--- src/rtl/in_decode_pkg.sv ---
// Shared types for the in_decode command dispatcher: opcodes, FSM states and the
// queued command record.
package in_decode_pkg;

  localparam int unsigned OpW   = 3;
  localparam int unsigned DataW = 32;

  typedef enum logic [OpW-1:0] {
    OP_ADD = 3'b000,
    OP_SUB = 3'b001,
    OP_MUL = 3'b010,
    OP_SIN = 3'b011,
    OP_COS = 3'b100
  } opcode_t;

  typedef enum logic [1:0] {
    IDLE  = 2'b00,
    ISSUE = 2'b01,
    WAIT  = 2'b10
  } state_t;

  typedef struct packed {
    opcode_t          op;
    logic [DataW-1:0] a;
    logic [DataW-1:0] b;
  } cmd_t;

  // Encodings 101-111 may sit in the FIFO; they are discarded at dispatch.
  function automatic logic op_legal(opcode_t op);
    return (OpW'(op) <= OpW'(OP_COS));
  endfunction

endpackage

--- src/rtl/in_decode_if.sv ---
// Bus between the CPU/arithmetic units (master side) and the in_decode dispatcher
// (slave side).
interface in_decode_if;

  logic        cpu_push;
  logic [2:0]  cpu_opcode;
  logic [31:0] cpu_a;
  logic [31:0] cpu_b;
  logic        add_done;
  logic        mul_done;
  logic        sine_done;
  logic        out_fifo_hold;

  logic [31:0] add_a;
  logic [31:0] add_b;
  logic [31:0] mul_a;
  logic [31:0] mul_b;
  logic [31:0] sine_in;
  logic        add_start;
  logic        mul_start;
  logic        sine_start;
  logic        add_sub;
  logic        sine_cos;
  logic        op_push;
  logic [2:0]  op_code;
  logic        cmd_full;
  logic        cmd_empty;
  logic        cmd_drop;
  logic        bad_op;
  logic        busy;

  modport master (
    output cpu_push, cpu_opcode, cpu_a, cpu_b, add_done, mul_done, sine_done, out_fifo_hold,
    input  add_a, add_b, mul_a, mul_b, sine_in, add_start, mul_start, sine_start, add_sub,
    input  sine_cos, op_push, op_code, cmd_full, cmd_empty, cmd_drop, bad_op, busy
  );

  modport slave (
    input  cpu_push, cpu_opcode, cpu_a, cpu_b, add_done, mul_done, sine_done, out_fifo_hold,
    output add_a, add_b, mul_a, mul_b, sine_in, add_start, mul_start, sine_start, add_sub,
    output sine_cos, op_push, op_code, cmd_full, cmd_empty, cmd_drop, bad_op, busy
  );

endinterface

--- src/rtl/in_decode_cmd_fifo.sv ---
// Command FIFO: circular buffer with registered full/empty/drop flags and a
// combinational head output.
module in_decode_cmd_fifo
  import in_decode_pkg::*;
#(
  parameter int unsigned DEPTH = 4
) (
  input  logic clk,
  input  logic rst,
  input  logic push_i,
  input  logic pop_i,
  input  cmd_t din_i,
  output cmd_t dout_o,
  output logic full_o,
  output logic empty_o,
  output logic drop_o
);

  localparam int unsigned PtrW = $clog2(DEPTH) + 1;
  localparam int unsigned IdxW = $clog2(DEPTH);
  localparam logic [PtrW-1:0] CntFull = PtrW'(DEPTH);
  localparam logic [PtrW-1:0] PtrLast = PtrW'(DEPTH - 1);

  cmd_t            mem_q [DEPTH];
  logic [PtrW-1:0] wptr_q, wptr_d;
  logic [PtrW-1:0] rptr_q, rptr_d;
  logic [PtrW-1:0] cnt_q, cnt_d;
  logic            full_q, empty_q, drop_q;
  logic            wr_en, rd_en;

  // Full is judged on the pre-edge count, so a pop in the same cycle cannot rescue a push.
  always_comb begin
    wr_en  = push_i && (cnt_q != CntFull);
    rd_en  = pop_i && (cnt_q != '0);
    wptr_d = wptr_q;
    rptr_d = rptr_q;
    cnt_d  = cnt_q;
    if (wr_en) wptr_d = (wptr_q == PtrLast) ? '0 : wptr_q + 1'b1;
    if (rd_en) rptr_d = (rptr_q == PtrLast) ? '0 : rptr_q + 1'b1;
    if (wr_en && !rd_en) cnt_d = cnt_q + 1'b1;
    if (!wr_en && rd_en) cnt_d = cnt_q - 1'b1;
  end

  always_ff @(posedge clk or posedge rst) begin
    if (rst) begin
      wptr_q  <= '0;
      rptr_q  <= '0;
      cnt_q   <= '0;
      full_q  <= 1'b0;
      empty_q <= 1'b1;
      drop_q  <= 1'b0;
    end else begin
      wptr_q  <= wptr_d;
      rptr_q  <= rptr_d;
      cnt_q   <= cnt_d;
      full_q  <= (cnt_d == CntFull);
      empty_q <= (cnt_d == '0);
      drop_q  <= push_i && !wr_en;
    end
  end

  always_ff @(posedge clk) begin
    if (wr_en) mem_q[wptr_q[IdxW-1:0]] <= din_i;
  end

  assign dout_o  = mem_q[rptr_q[IdxW-1:0]];
  assign full_o  = full_q;
  assign empty_o = empty_q;
  assign drop_o  = drop_q;

endmodule

--- src/rtl/in_decode.sv ---
// Input dispatcher: pops queued commands, drives operands and a start strobe to the
// target unit, and records the opcode for the output stage. One operation in flight.
module in_decode
  import in_decode_pkg::*;
#(
  parameter int unsigned DEPTH = 4
) (
  input logic        clk,
  input logic        rst,
  in_decode_if.slave bus
);

  state_t      state_q, state_d;
  opcode_t     op_q;
  cmd_t        fifo_din, head;
  logic        fifo_full, fifo_empty, fifo_drop;
  logic        pop, issue, discard, target_done;
  logic        bad_op_q;
  logic [31:0] add_a_q, add_b_q, mul_a_q, mul_b_q, sine_in_q;

  assign fifo_din = '{op: opcode_t'(bus.cpu_opcode), a: bus.cpu_a, b: bus.cpu_b};

  in_decode_cmd_fifo #(
    .DEPTH(DEPTH)
  ) u_cmd_fifo (
    .clk    (clk),
    .rst    (rst),
    .push_i (bus.cpu_push),
    .pop_i  (pop),
    .din_i  (fifo_din),
    .dout_o (head),
    .full_o (fifo_full),
    .empty_o(fifo_empty),
    .drop_o (fifo_drop)
  );

  always_comb begin
    unique case (op_q)
      OP_ADD, OP_SUB: target_done = bus.add_done;
      OP_MUL:         target_done = bus.mul_done;
      default:        target_done = bus.sine_done;
    endcase
  end

  always_comb begin
    state_d = state_q;
    pop     = 1'b0;
    issue   = 1'b0;
    discard = 1'b0;
    unique case (state_q)
      IDLE: begin
        // Hold only gates dispatch here; an operation already issued runs to completion.
        if (!fifo_empty && !bus.out_fifo_hold) begin
          pop = 1'b1;
          if (op_legal(head.op)) begin
            issue   = 1'b1;
            state_d = ISSUE;
          end else begin
            discard = 1'b1;
          end
        end
      end
      ISSUE:   state_d = WAIT;
      WAIT:    if (target_done) state_d = IDLE;
      default: state_d = IDLE;
    endcase
  end

  always_ff @(posedge clk or posedge rst) begin
    if (rst) begin
      state_q  <= IDLE;
      op_q     <= OP_ADD;
      bad_op_q <= 1'b0;
    end else begin
      state_q  <= state_d;
      bad_op_q <= discard;
      if (issue) op_q <= head.op;
    end
  end

  // Only the selected unit's operands are loaded; the others keep their last value.
  always_ff @(posedge clk or posedge rst) begin
    if (rst) begin
      add_a_q   <= '0;
      add_b_q   <= '0;
      mul_a_q   <= '0;
      mul_b_q   <= '0;
      sine_in_q <= '0;
    end else if (issue) begin
      unique case (head.op)
        OP_ADD, OP_SUB: begin
          add_a_q <= head.a;
          add_b_q <= head.b;
        end
        OP_MUL: begin
          mul_a_q <= head.a;
          mul_b_q <= head.b;
        end
        default: sine_in_q <= head.a;
      endcase
    end
  end

  assign bus.add_a      = add_a_q;
  assign bus.add_b      = add_b_q;
  assign bus.mul_a      = mul_a_q;
  assign bus.mul_b      = mul_b_q;
  assign bus.sine_in    = sine_in_q;
  assign bus.add_start  = (state_q == ISSUE) && ((op_q == OP_ADD) || (op_q == OP_SUB));
  assign bus.mul_start  = (state_q == ISSUE) && (op_q == OP_MUL);
  assign bus.sine_start = (state_q == ISSUE) && ((op_q == OP_SIN) || (op_q == OP_COS));
  assign bus.add_sub    = (op_q == OP_SUB);
  assign bus.sine_cos   = (op_q == OP_COS);
  assign bus.op_push    = (state_q == ISSUE);
  assign bus.op_code    = 3'(op_q);
  assign bus.cmd_full   = fifo_full;
  assign bus.cmd_empty  = fifo_empty;
  assign bus.cmd_drop   = fifo_drop;
  assign bus.bad_op     = bad_op_q;
  assign bus.busy       = (state_q != IDLE);

endmodule

--- src/flat_wrapper.sv ---
// flat-port wrapper written by rule: the top's interface ports become plain ports
module in_decode_flat import in_decode_pkg::*;
#(
  parameter int unsigned DEPTH = 4
)
  (clk, rst, bus_cpu_push, bus_cpu_opcode, bus_cpu_a, bus_cpu_b, bus_add_done, bus_mul_done, bus_sine_done, bus_out_fifo_hold, bus_add_a, bus_add_b, bus_mul_a, bus_mul_b, bus_sine_in, bus_add_start, bus_mul_start, bus_sine_start, bus_add_sub, bus_sine_cos, bus_op_push, bus_op_code, bus_cmd_full, bus_cmd_empty, bus_cmd_drop, bus_bad_op, bus_busy);
  in_decode_if bus_i ();
  input logic clk;
  input logic rst;
  input wire logic [$bits(bus_i.cpu_push)-1:0] bus_cpu_push;
  input wire logic [$bits(bus_i.cpu_opcode)-1:0] bus_cpu_opcode;
  input wire logic [$bits(bus_i.cpu_a)-1:0] bus_cpu_a;
  input wire logic [$bits(bus_i.cpu_b)-1:0] bus_cpu_b;
  input wire logic [$bits(bus_i.add_done)-1:0] bus_add_done;
  input wire logic [$bits(bus_i.mul_done)-1:0] bus_mul_done;
  input wire logic [$bits(bus_i.sine_done)-1:0] bus_sine_done;
  input wire logic [$bits(bus_i.out_fifo_hold)-1:0] bus_out_fifo_hold;
  output wire logic [$bits(bus_i.add_a)-1:0] bus_add_a;
  output wire logic [$bits(bus_i.add_b)-1:0] bus_add_b;
  output wire logic [$bits(bus_i.mul_a)-1:0] bus_mul_a;
  output wire logic [$bits(bus_i.mul_b)-1:0] bus_mul_b;
  output wire logic [$bits(bus_i.sine_in)-1:0] bus_sine_in;
  output wire logic [$bits(bus_i.add_start)-1:0] bus_add_start;
  output wire logic [$bits(bus_i.mul_start)-1:0] bus_mul_start;
  output wire logic [$bits(bus_i.sine_start)-1:0] bus_sine_start;
  output wire logic [$bits(bus_i.add_sub)-1:0] bus_add_sub;
  output wire logic [$bits(bus_i.sine_cos)-1:0] bus_sine_cos;
  output wire logic [$bits(bus_i.op_push)-1:0] bus_op_push;
  output wire logic [$bits(bus_i.op_code)-1:0] bus_op_code;
  output wire logic [$bits(bus_i.cmd_full)-1:0] bus_cmd_full;
  output wire logic [$bits(bus_i.cmd_empty)-1:0] bus_cmd_empty;
  output wire logic [$bits(bus_i.cmd_drop)-1:0] bus_cmd_drop;
  output wire logic [$bits(bus_i.bad_op)-1:0] bus_bad_op;
  output wire logic [$bits(bus_i.busy)-1:0] bus_busy;
  assign bus_i.cpu_push = bus_cpu_push;
  assign bus_i.cpu_opcode = bus_cpu_opcode;
  assign bus_i.cpu_a = bus_cpu_a;
  assign bus_i.cpu_b = bus_cpu_b;
  assign bus_i.add_done = bus_add_done;
  assign bus_i.mul_done = bus_mul_done;
  assign bus_i.sine_done = bus_sine_done;
  assign bus_i.out_fifo_hold = bus_out_fifo_hold;
  assign bus_add_a = bus_i.add_a;
  assign bus_add_b = bus_i.add_b;
  assign bus_mul_a = bus_i.mul_a;
  assign bus_mul_b = bus_i.mul_b;
  assign bus_sine_in = bus_i.sine_in;
  assign bus_add_start = bus_i.add_start;
  assign bus_mul_start = bus_i.mul_start;
  assign bus_sine_start = bus_i.sine_start;
  assign bus_add_sub = bus_i.add_sub;
  assign bus_sine_cos = bus_i.sine_cos;
  assign bus_op_push = bus_i.op_push;
  assign bus_op_code = bus_i.op_code;
  assign bus_cmd_full = bus_i.cmd_full;
  assign bus_cmd_empty = bus_i.cmd_empty;
  assign bus_cmd_drop = bus_i.cmd_drop;
  assign bus_bad_op = bus_i.bad_op;
  assign bus_busy = bus_i.busy;
  in_decode #(.DEPTH(DEPTH)) u_core (.clk(clk), .rst(rst), .bus(bus_i));
endmodule
--- config.mk ---
export PLATFORM = ihp-sg13g2
export DESIGN_NAME = in_decode_flat
export DESIGN_NICKNAME = d
export VERILOG_FILES = /design/src/rtl/in_decode_pkg.sv /design/src/rtl/in_decode_if.sv /design/src/rtl/in_decode_cmd_fifo.sv /design/src/rtl/in_decode.sv /design/src/flat_wrapper.sv
export SDC_FILE = /design/constraint.sdc
export NUM_CORES = 1
export LEC_CHECK = 0
export ABC_AREA = 1
export BUFFER_PORTS_ARGS = -buffer_cell sg13g2_buf_4
export CAP_MARGIN = 20
export CORE_ASPECT_RATIO = 1.2
export CORE_MARGIN = 20
export CORE_UTILIZATION = 35
export DETAILED_ROUTE_END_ITERATION = 8
export SETUP_SLACK_MARGIN = 0.15
export SYNTH_ARGS = -nofsm -noshare
export SYNTH_HDL_FRONTEND = slang
export SYNTH_SLANG_ARGS = --single-unit
--- constraint.sdc ---
create_clock -name clk -period 5.3 [get_ports clk]
set_clock_uncertainty 0.15 [all_clocks]
set_input_delay 1.06 -clock clk [delete_from_list [all_inputs] [get_ports clk]]
set_output_delay 1.06 -clock clk [all_outputs]
set_load 0.01 [all_outputs]
==> results of run 1 <==
## final timing paths
check	startpoint	to	slack [ns]	cells past startpoint
setup / recovery	bus_out_fifo_hold	u_core.bus.add_b[21]	2.68	10
hold / removal	u_core.u_cmd_fifo.mem_q[1][42]	u_core.u_cmd_fifo.mem_q[1][42]	0.13	2
setup reg to reg	u_core.u_cmd_fifo.rptr_q[1]	u_core.bus.mul_b[8]	2.82	15
hold reg to reg	u_core.u_cmd_fifo.mem_q[1][42]	u_core.u_cmd_fifo.mem_q[1][42]	0.13	2
max in group asynchronous	rst	u_core.bus.mul_b[29]	2.84	6
min in group asynchronous	rst	u_core.bus.sine_in[23]	1.06	2
## power breakdown
part | switching [W] | internal [W]
registers | 0.000535 | 0.00661
logic | 0.00213 | 0.00136
clock network | 0.000965 | 0.00178
## sequential cells by signal, summed over array words and instances, names as in the netlist, 2 cells and up
name and flops:
u_core.bus.add_a 32, u_core.bus.mul_a 32, u_core.u_cmd_fifo.cnt_q 3, u_core.bus.mul_b 32
u_core.u_cmd_fifo.wptr_q 2, u_core.u_cmd_fifo.rptr_q 2, u_core.state_q 2, u_core.bus.sine_in 32
u_core.u_cmd_fifo.mem_q 268, u_core.bus.add_b 32, u_core.bus.op_code 3
## logic make-up (layout without fill, tap and decap cells)
family	Yosys count	count (layout)
buf+inv	360	750
simple gates	645	645
xor+xnor	3	3
flops	444	444
compound gates	600	600
other cells	1	268
## layer usage
| metal | routed length, µm | part of all wire |
|---|---|---|
| Metal2 | 35400 | 0.49 |
| Metal3 | 36900 | 0.51 |
| Metal4 | 611 | 0.0084 |
| Metal5 | 0 | 0 |
## stage by stage
step            util  std cells
2_1_floorplan      -       2320
4_1_cts        0.438       2710
3_5_place_dp   0.408       2644
6_report       0.438       2710
5_1_grt        0.438       2710
3_3_place_gp   0.408       2644
## cell usage after synthesis
master | count | area, µm²
a22oi_1 | 65 | 705
nor3_1 | 6 | 54.4
inv_2 | 1 | 7.26
nand2b_1 | 1 | 9.07
a21oi_1 | 6 | 54.4
tiehi | 1 | 7.26
buf_4 | 33 | 479
dfrbpq_1 | 444 | 21800
nand2_2 | 6 | 65.3
nand3_1 | 48 | 435
buf_1 | 45 | 327
buf_8 | 19 | 448
nand2b_2 | 1 | 14.5
nor2_2 | 7 | 76.2
nor3_2 | 1 | 16.3
nor2b_1 | 2 | 18.1
o21ai_1 | 528 | 4790
inv_1 | 218 | 1190
nand4_1 | 1 | 10.9
nand2_1 | 487 | 3530
and3_1 | 1 | 12.7
inv_4 | 2 | 21.8
nor2_1 | 84 | 610
a21oi_2 | 1 | 14.5
buf_2 | 42 | 381
xnor2_1 | 3 | 43.5
## final cells by class
| type | instances | area, µm² |
|---|---|---|
| Multi-Input combinational cell | 1248 | 10500 |
| Inverter | 221 | 1220 |
| Fill cell | 5902 | 55700 |
| Clock buffer | 65 | 2950 |
| Timing Repair Buffer | 463 | 5150 |
| Sequential cell | 444 | 21800 |
| Clock inverter | 1 | 10.9 |
| Tie cell | 268 | 1950 |
## worst min-delay path, cell delays in order (launching register included)
cell      delay, ns
dfrbpq_1       0.17
nand2_1        0.04
o21ai_1        0.04
==> impl_metrics.env, run 1 <==
export IMPL_antenna_found_initial=0
export IMPL_worst_pin_slew_ns=0.420
export IMPL_routabilityCongestion=0.516
export IMPL_worst_hold_path_type="reg2reg"
export IMPL_cpPeakStageDelay_ns=0.38
export IMPL_synth_comb_area_leader="compound AO/OA/AOI/OAI gates"
export IMPL_vias=15100
export IMPL_cts_buffers=65
export IMPL_worstPathRequired_ns=5.30
export IMPL_fin_hold_ws_ns=0.135
export IMPL_dieArea_mm2=0.127
export IMPL_slew_headroom=0.832
export IMPL_use_metal4=0.000134
export IMPL_path_buf_inv=5
export IMPL_setup_viol=0
export IMPL_io_pins=248
export IMPL_drv_fanout=0
export IMPL_start_util=0.353
export IMPL_grt_max_degree=9
export IMPL_grt_total_usage=0.0738
export IMPL_synth_avg_cell_area_um2=17.1
export IMPL_stdcell_area_mm2=0.0435
export IMPL_wl_per_cell_um=26.9
export IMPL_hold_violations=0
export IMPL_clk_latency_ns=0.30
export IMPL_synth_simple_area_share=0.138
export IMPL_placed_area_mm2=0.0405
export IMPL_clk_pin_slew_worst_paths_ns=0.02
export IMPL_fp_row_count=91
export IMPL_cts_tree="done"
export IMPL_detail_route_iter0_violations=532
export IMPL_cts_sinks=444
export IMPL_slew_violations=0
export IMPL_setup_ws_ns=2.68
export IMPL_crit_path_top_delay_cell="nor3_2"
export IMPL_synth_warnings=1
export IMPL_final_common_cell="o21ai_1"
export IMPL_busiest_layer="Metal2"
export IMPL_crit_arrival_ns=2.62
export IMPL_metal2_usage=0.164
export IMPL_netlist_area_mm2=0.0351
export IMPL_fmax_mhz=382
export IMPL_critPathTopFamily="buffers and inverters"
export IMPL_status="finished, final reports clean"
export IMPL_numPortBuffers=247
export IMPL_synth_compound_area_frac=0.159
export IMPL_cts_root_buf="buf_16"
export IMPL_drive_gt1_frac=0.123
export IMPL_crit_top_cell="buf_1"
export IMPL_drt_total_wl_mm=72.9
export IMPL_place_ws_ns=2.34
export IMPL_path_class="in2reg"
export IMPL_grt_pass1_vias=16000
export IMPL_power_w=0.0134
export IMPL_firstDrtPassIters=4
export IMPL_crit_path_max_fanout=8
export IMPL_yosysUniqueCellTypes=26
export IMPL_critical_path_cell_chain="buf_4 > nor2_1 > nand2_2 > nor3_2 > buf_1 > buf_1 > buf_1 > buf_1 > nand2_1 > o21ai_1"
export IMPL_post_cts_resize_count=0
export IMPL_cts_hold_buffers_added=0
export IMPL_die_width_um=329
export IMPL_tap_cells=0
export IMPL_ys_seq_area_frac=0.620
export IMPL_nNetsFinal=2785
export IMPL_area_delta_synth_final_pct=24.0
export IMPL_postRouteAntennaNets=0
export IMPL_diodes=0
export IMPL_cts_max_path_buffers=3
export IMPL_cts_setup_buffers=0
export IMPL_drc_errors=0
export IMPL_netlist_instances=2053
export IMPL_timing_setup_tns_ns=0
export IMPL_grt_pass1_wl_mm=111
export IMPL_rsz0062_at_grt="false"
export IMPL_core_area_mm2=0.0992
export IMPL_power_density_mw_per_mm2=308
export IMPL_maxCapViolations=0
export IMPL_grt_overflow=0
export IMPL_layout_common_cells="528 x o21ai_1, 487 x nand2_1, 444 x dfrbpq_1, 268 x tiehi, 247 x buf_4"
export IMPL_leakagePower_nw=3760
export IMPL_period_minus_slack_ns=2.62
export IMPL_critPathCaptureType="flop"
export IMPL_ys_ff_latch=444
export IMPL_start_kind="primary input"
export IMPL_hpwl_mm=57.5
export IMPL_synthXorXnorAreaFrac=0.00124
export IMPL_gr_usage_metal3=0.133
export IMPL_muxShareOfSynthArea=0
export IMPL_die_y_um=387
export IMPL_finalCritPeriodShare=0.494
export IMPL_ir_drop_uv=7850
export IMPL_avgViaCountPerCell=5.59
export IMPL_htreeDepth=3
No activity file was read; power rests on OpenSTA's default activity.
==> inputs of run 2 (changes only) <==
==> constraint.sdc (replaced) <==
create_clock -name clk -period 2.3 [get_ports clk]
set_clock_uncertainty 0.15 [all_clocks]
set_input_delay 0.46 -clock clk [delete_from_list [all_inputs] [get_ports clk]]
set_output_delay 0.46 -clock clk [all_outputs]
set_load 0.01 [all_outputs]
==> run 2 against run 1 <==
Against the previous run:
- count of clock-buffer cells in the layout did not move
- die area is the same
- cell area up 1.1%
- utilization rose by 0.47 points
- first-iteration DRC count up 28%
- power rose by 130%
- worst hold slack gained 0.0029 ns
- sequential share of layout area is 0.53 points lower
- global-route usage up 0.23 points
- non-clock buffer count rose by 39
==> impl_metrics.env, run 2 (same netlist as run 1, synthesis figures left out) <==
export IMPL_drive_gt1_frac=0.134
export IMPL_core_area_mm2=0.0992
export IMPL_clk_latency_ns=0.29
export IMPL_combinationalPowerShare=0.268
export IMPL_die_y_um=387
export IMPL_start_util=0.353
export IMPL_metal3WireLength_mm=37.5
export IMPL_worstPathRequired_ns=2.30
export IMPL_nNetsFinal=2824
export IMPL_reg2reg_slack_ns=0.35
export IMPL_dieArea_mm2=0.127
export IMPL_hp_start="u_core.u_cmd_fifo.mem_q[1][31]"
export IMPL_grt_pass1_vias=16000
export IMPL_seq_area_mm2=0.0218
export IMPL_leakagePower_nw=3730
export IMPL_tap_cells=0
export IMPL_drt_total_wl_mm=75.5
export IMPL_crit_path_end="u_core.bus.mul_b[10]"
export IMPL_cts_root_buf="buf_16"
export IMPL_worst_pin_slew_ns=0.344
export IMPL_clock_power_share=0.203
export IMPL_fmax_mhz=514
export IMPL_swShare=0.273
export IMPL_worst_hold_path_type="reg2reg"
export IMPL_p_sw_w=0.00851
export IMPL_crit_arrival_ns=1.95
export IMPL_grt_pass1_wl_mm=114
export IMPL_post_route_util=0.443
export IMPL_finalCritPeriodShare=0.846
export IMPL_instances_no_fill=2749
export IMPL_postRouteAntennaNets=0
export IMPL_p_seq_frac=0.529
export IMPL_routabilityCongestion=0.519
export IMPL_path_class="reg2reg"
export IMPL_place_ws_ns=0.166
export IMPL_start_kind="flop"
export IMPL_area_delta_synth_final_pct=25.3
export IMPL_cts_buffers=65
export IMPL_wl_metal4_um=910
export IMPL_p_int_w=0.0226
export IMPL_detail_route_iter0_violations=680
export IMPL_hold_violations=0
export IMPL_placedCellCount=2682
export IMPL_reg2reg_depth=8
export IMPL_grt_max_degree=9
export IMPL_clk_pin_slew_worst_paths_ns=0.03
export IMPL_maxCapViolations=0
export IMPL_crit_path_max_fanout=8
export IMPL_vias=15400
export IMPL_numPortBuffers=247
export IMPL_timing_rr_end="u_core.bus.mul_b[10]"
export IMPL_critPathCaptureType="flop"
export IMPL_slew_violations=0
export IMPL_crit_start="u_core.u_cmd_fifo.rptr_q[0]"
export IMPL_setup_ws_ns=0.353
export IMPL_antenna_found_initial=0
export IMPL_period_minus_slack_ns=1.95
export IMPL_power_density_mw_per_mm2=709
export IMPL_r2r_start="u_core.u_cmd_fifo.rptr_q[0]"
export IMPL_avgViaCountPerCell=5.61
export IMPL_io_pins=248
export IMPL_grt_total_usage=0.0761
export IMPL_multiInputGateArea_mm2=0.0105
export IMPL_wl_metal2_mm=37.1
export IMPL_die_width_um=329
export IMPL_diodes=0
export IMPL_largest_reg_flops=268
export IMPL_rsz0062_at_grt="false"
export IMPL_hpwl_mm=59.5
export IMPL_nFillCells=5894
export IMPL_slew_headroom=0.863
export IMPL_htreeDepth=3
export IMPL_ir_drop_uv=19600
export IMPL_drv_fanout=0
export IMPL_drc_errors=0
export IMPL_wl_per_cell_um=27.5
export IMPL_timing_setup_tns_ns=0
export IMPL_final_common_cell="o21ai_1"
export IMPL_setup_viol=0
export IMPL_cts_tree="done"
export IMPL_firstDrtPassIters=4
export IMPL_fin_hold_ws_ns=0.138
export IMPL_status="finished, final reports clean"
export IMPL_layout_common_cells="528 x o21ai_1, 487 x nand2_1, 444 x dfrbpq_1, 268 x tiehi, 252 x buf_4"
export IMPL_grt_overflow=0
export IMPL_cts_sinks=444
export IMPL_fp_row_count=91
export IMPL_cts_max_path_buffers=3
[run 2: cell count changes in the layout (fill, tap and decap cells not counted), sizes merged]
| cell | before | now |
|---|---|---|
| buf | 528 | 567 |
[run 2: layer usage]
| layer | up-vias | share of wire | global-route usage |
|---|---|---|---|
| Metal5 | - | 0 | 0 |
| Metal3 | 164 | 0.50 | 0.136 |
| Metal4 | 0 | 0.012 | 0.000602 |
| Metal1 | 8175 | - | - |
| Metal2 | 7092 | 0.49 | 0.170 |
[run 2: metrics by stage]
step,area [µm²],total power [W]
final,44000,0.0312
after global routing,44000,0.0328
after CTS,43900,0.0313
after detailed placement,41000,0.0249
after global placement,41000,0.0246
after floorplan,37000,0.0212
[run 2: power groups by stage]
stage                     registers (W)  clock network, W  logic [W]
after floorplan                  0.0164                 0    0.00480
after global placement           0.0165                 0    0.00814
after detailed placement         0.0166                 0    0.00837
after CTS                        0.0165           0.00642    0.00842
after global routing             0.0167           0.00668    0.00937
final                            0.0165           0.00633    0.00834
[run 2: layout make-up]
| cell class | count | area share |
|---|---|---|
| Multi-Input combinational cell | 1248 | 0.238 |
| Timing Repair Buffer | 502 | 0.128 |
| Clock inverter | 1 | 0.000248 |
| Sequential cell | 444 | 0.495 |
| Inverter | 221 | 0.0278 |
| Tie cell | 268 | 0.0442 |
| Clock buffer | 65 | 0.0671 |
[run 2: what timing repair did]
item	CTS	global route
hold buffers	0	0
setup buffers	0	1
resized for setup	0	2
endpoints found under the hold margin	0	0
endpoints found under the setup margin	0	68
[run 2: worst min path at each step]
stage                                     endpoint  slack, ns  depth (start not counted)
floorplan           u_core.u_cmd_fifo.mem_q[3][66]       0.12                          2
global placement     u_core.u_cmd_fifo.mem_q[2][3]       0.13                          2
detailed placement  u_core.u_cmd_fifo.mem_q[3][66]       0.13                          2
CTS                 u_core.u_cmd_fifo.mem_q[3][66]       0.14                          2
global route         u_core.u_cmd_fifo.mem_q[0][6]       0.15                          2
finish              u_core.u_cmd_fifo.mem_q[1][31]       0.14                          2
[run 2: worst max-delay path, stage by stage, from the launching register on]
cell and delay [ns]:
dfrbpq_1 0.28, buf_1 0.23, buf_2 0.20, buf_1 0.23, buf_1 0.23, o21ai_1 0.11
o21ai_1 0.21, nand2_1 0.11, o21ai_1 0.05
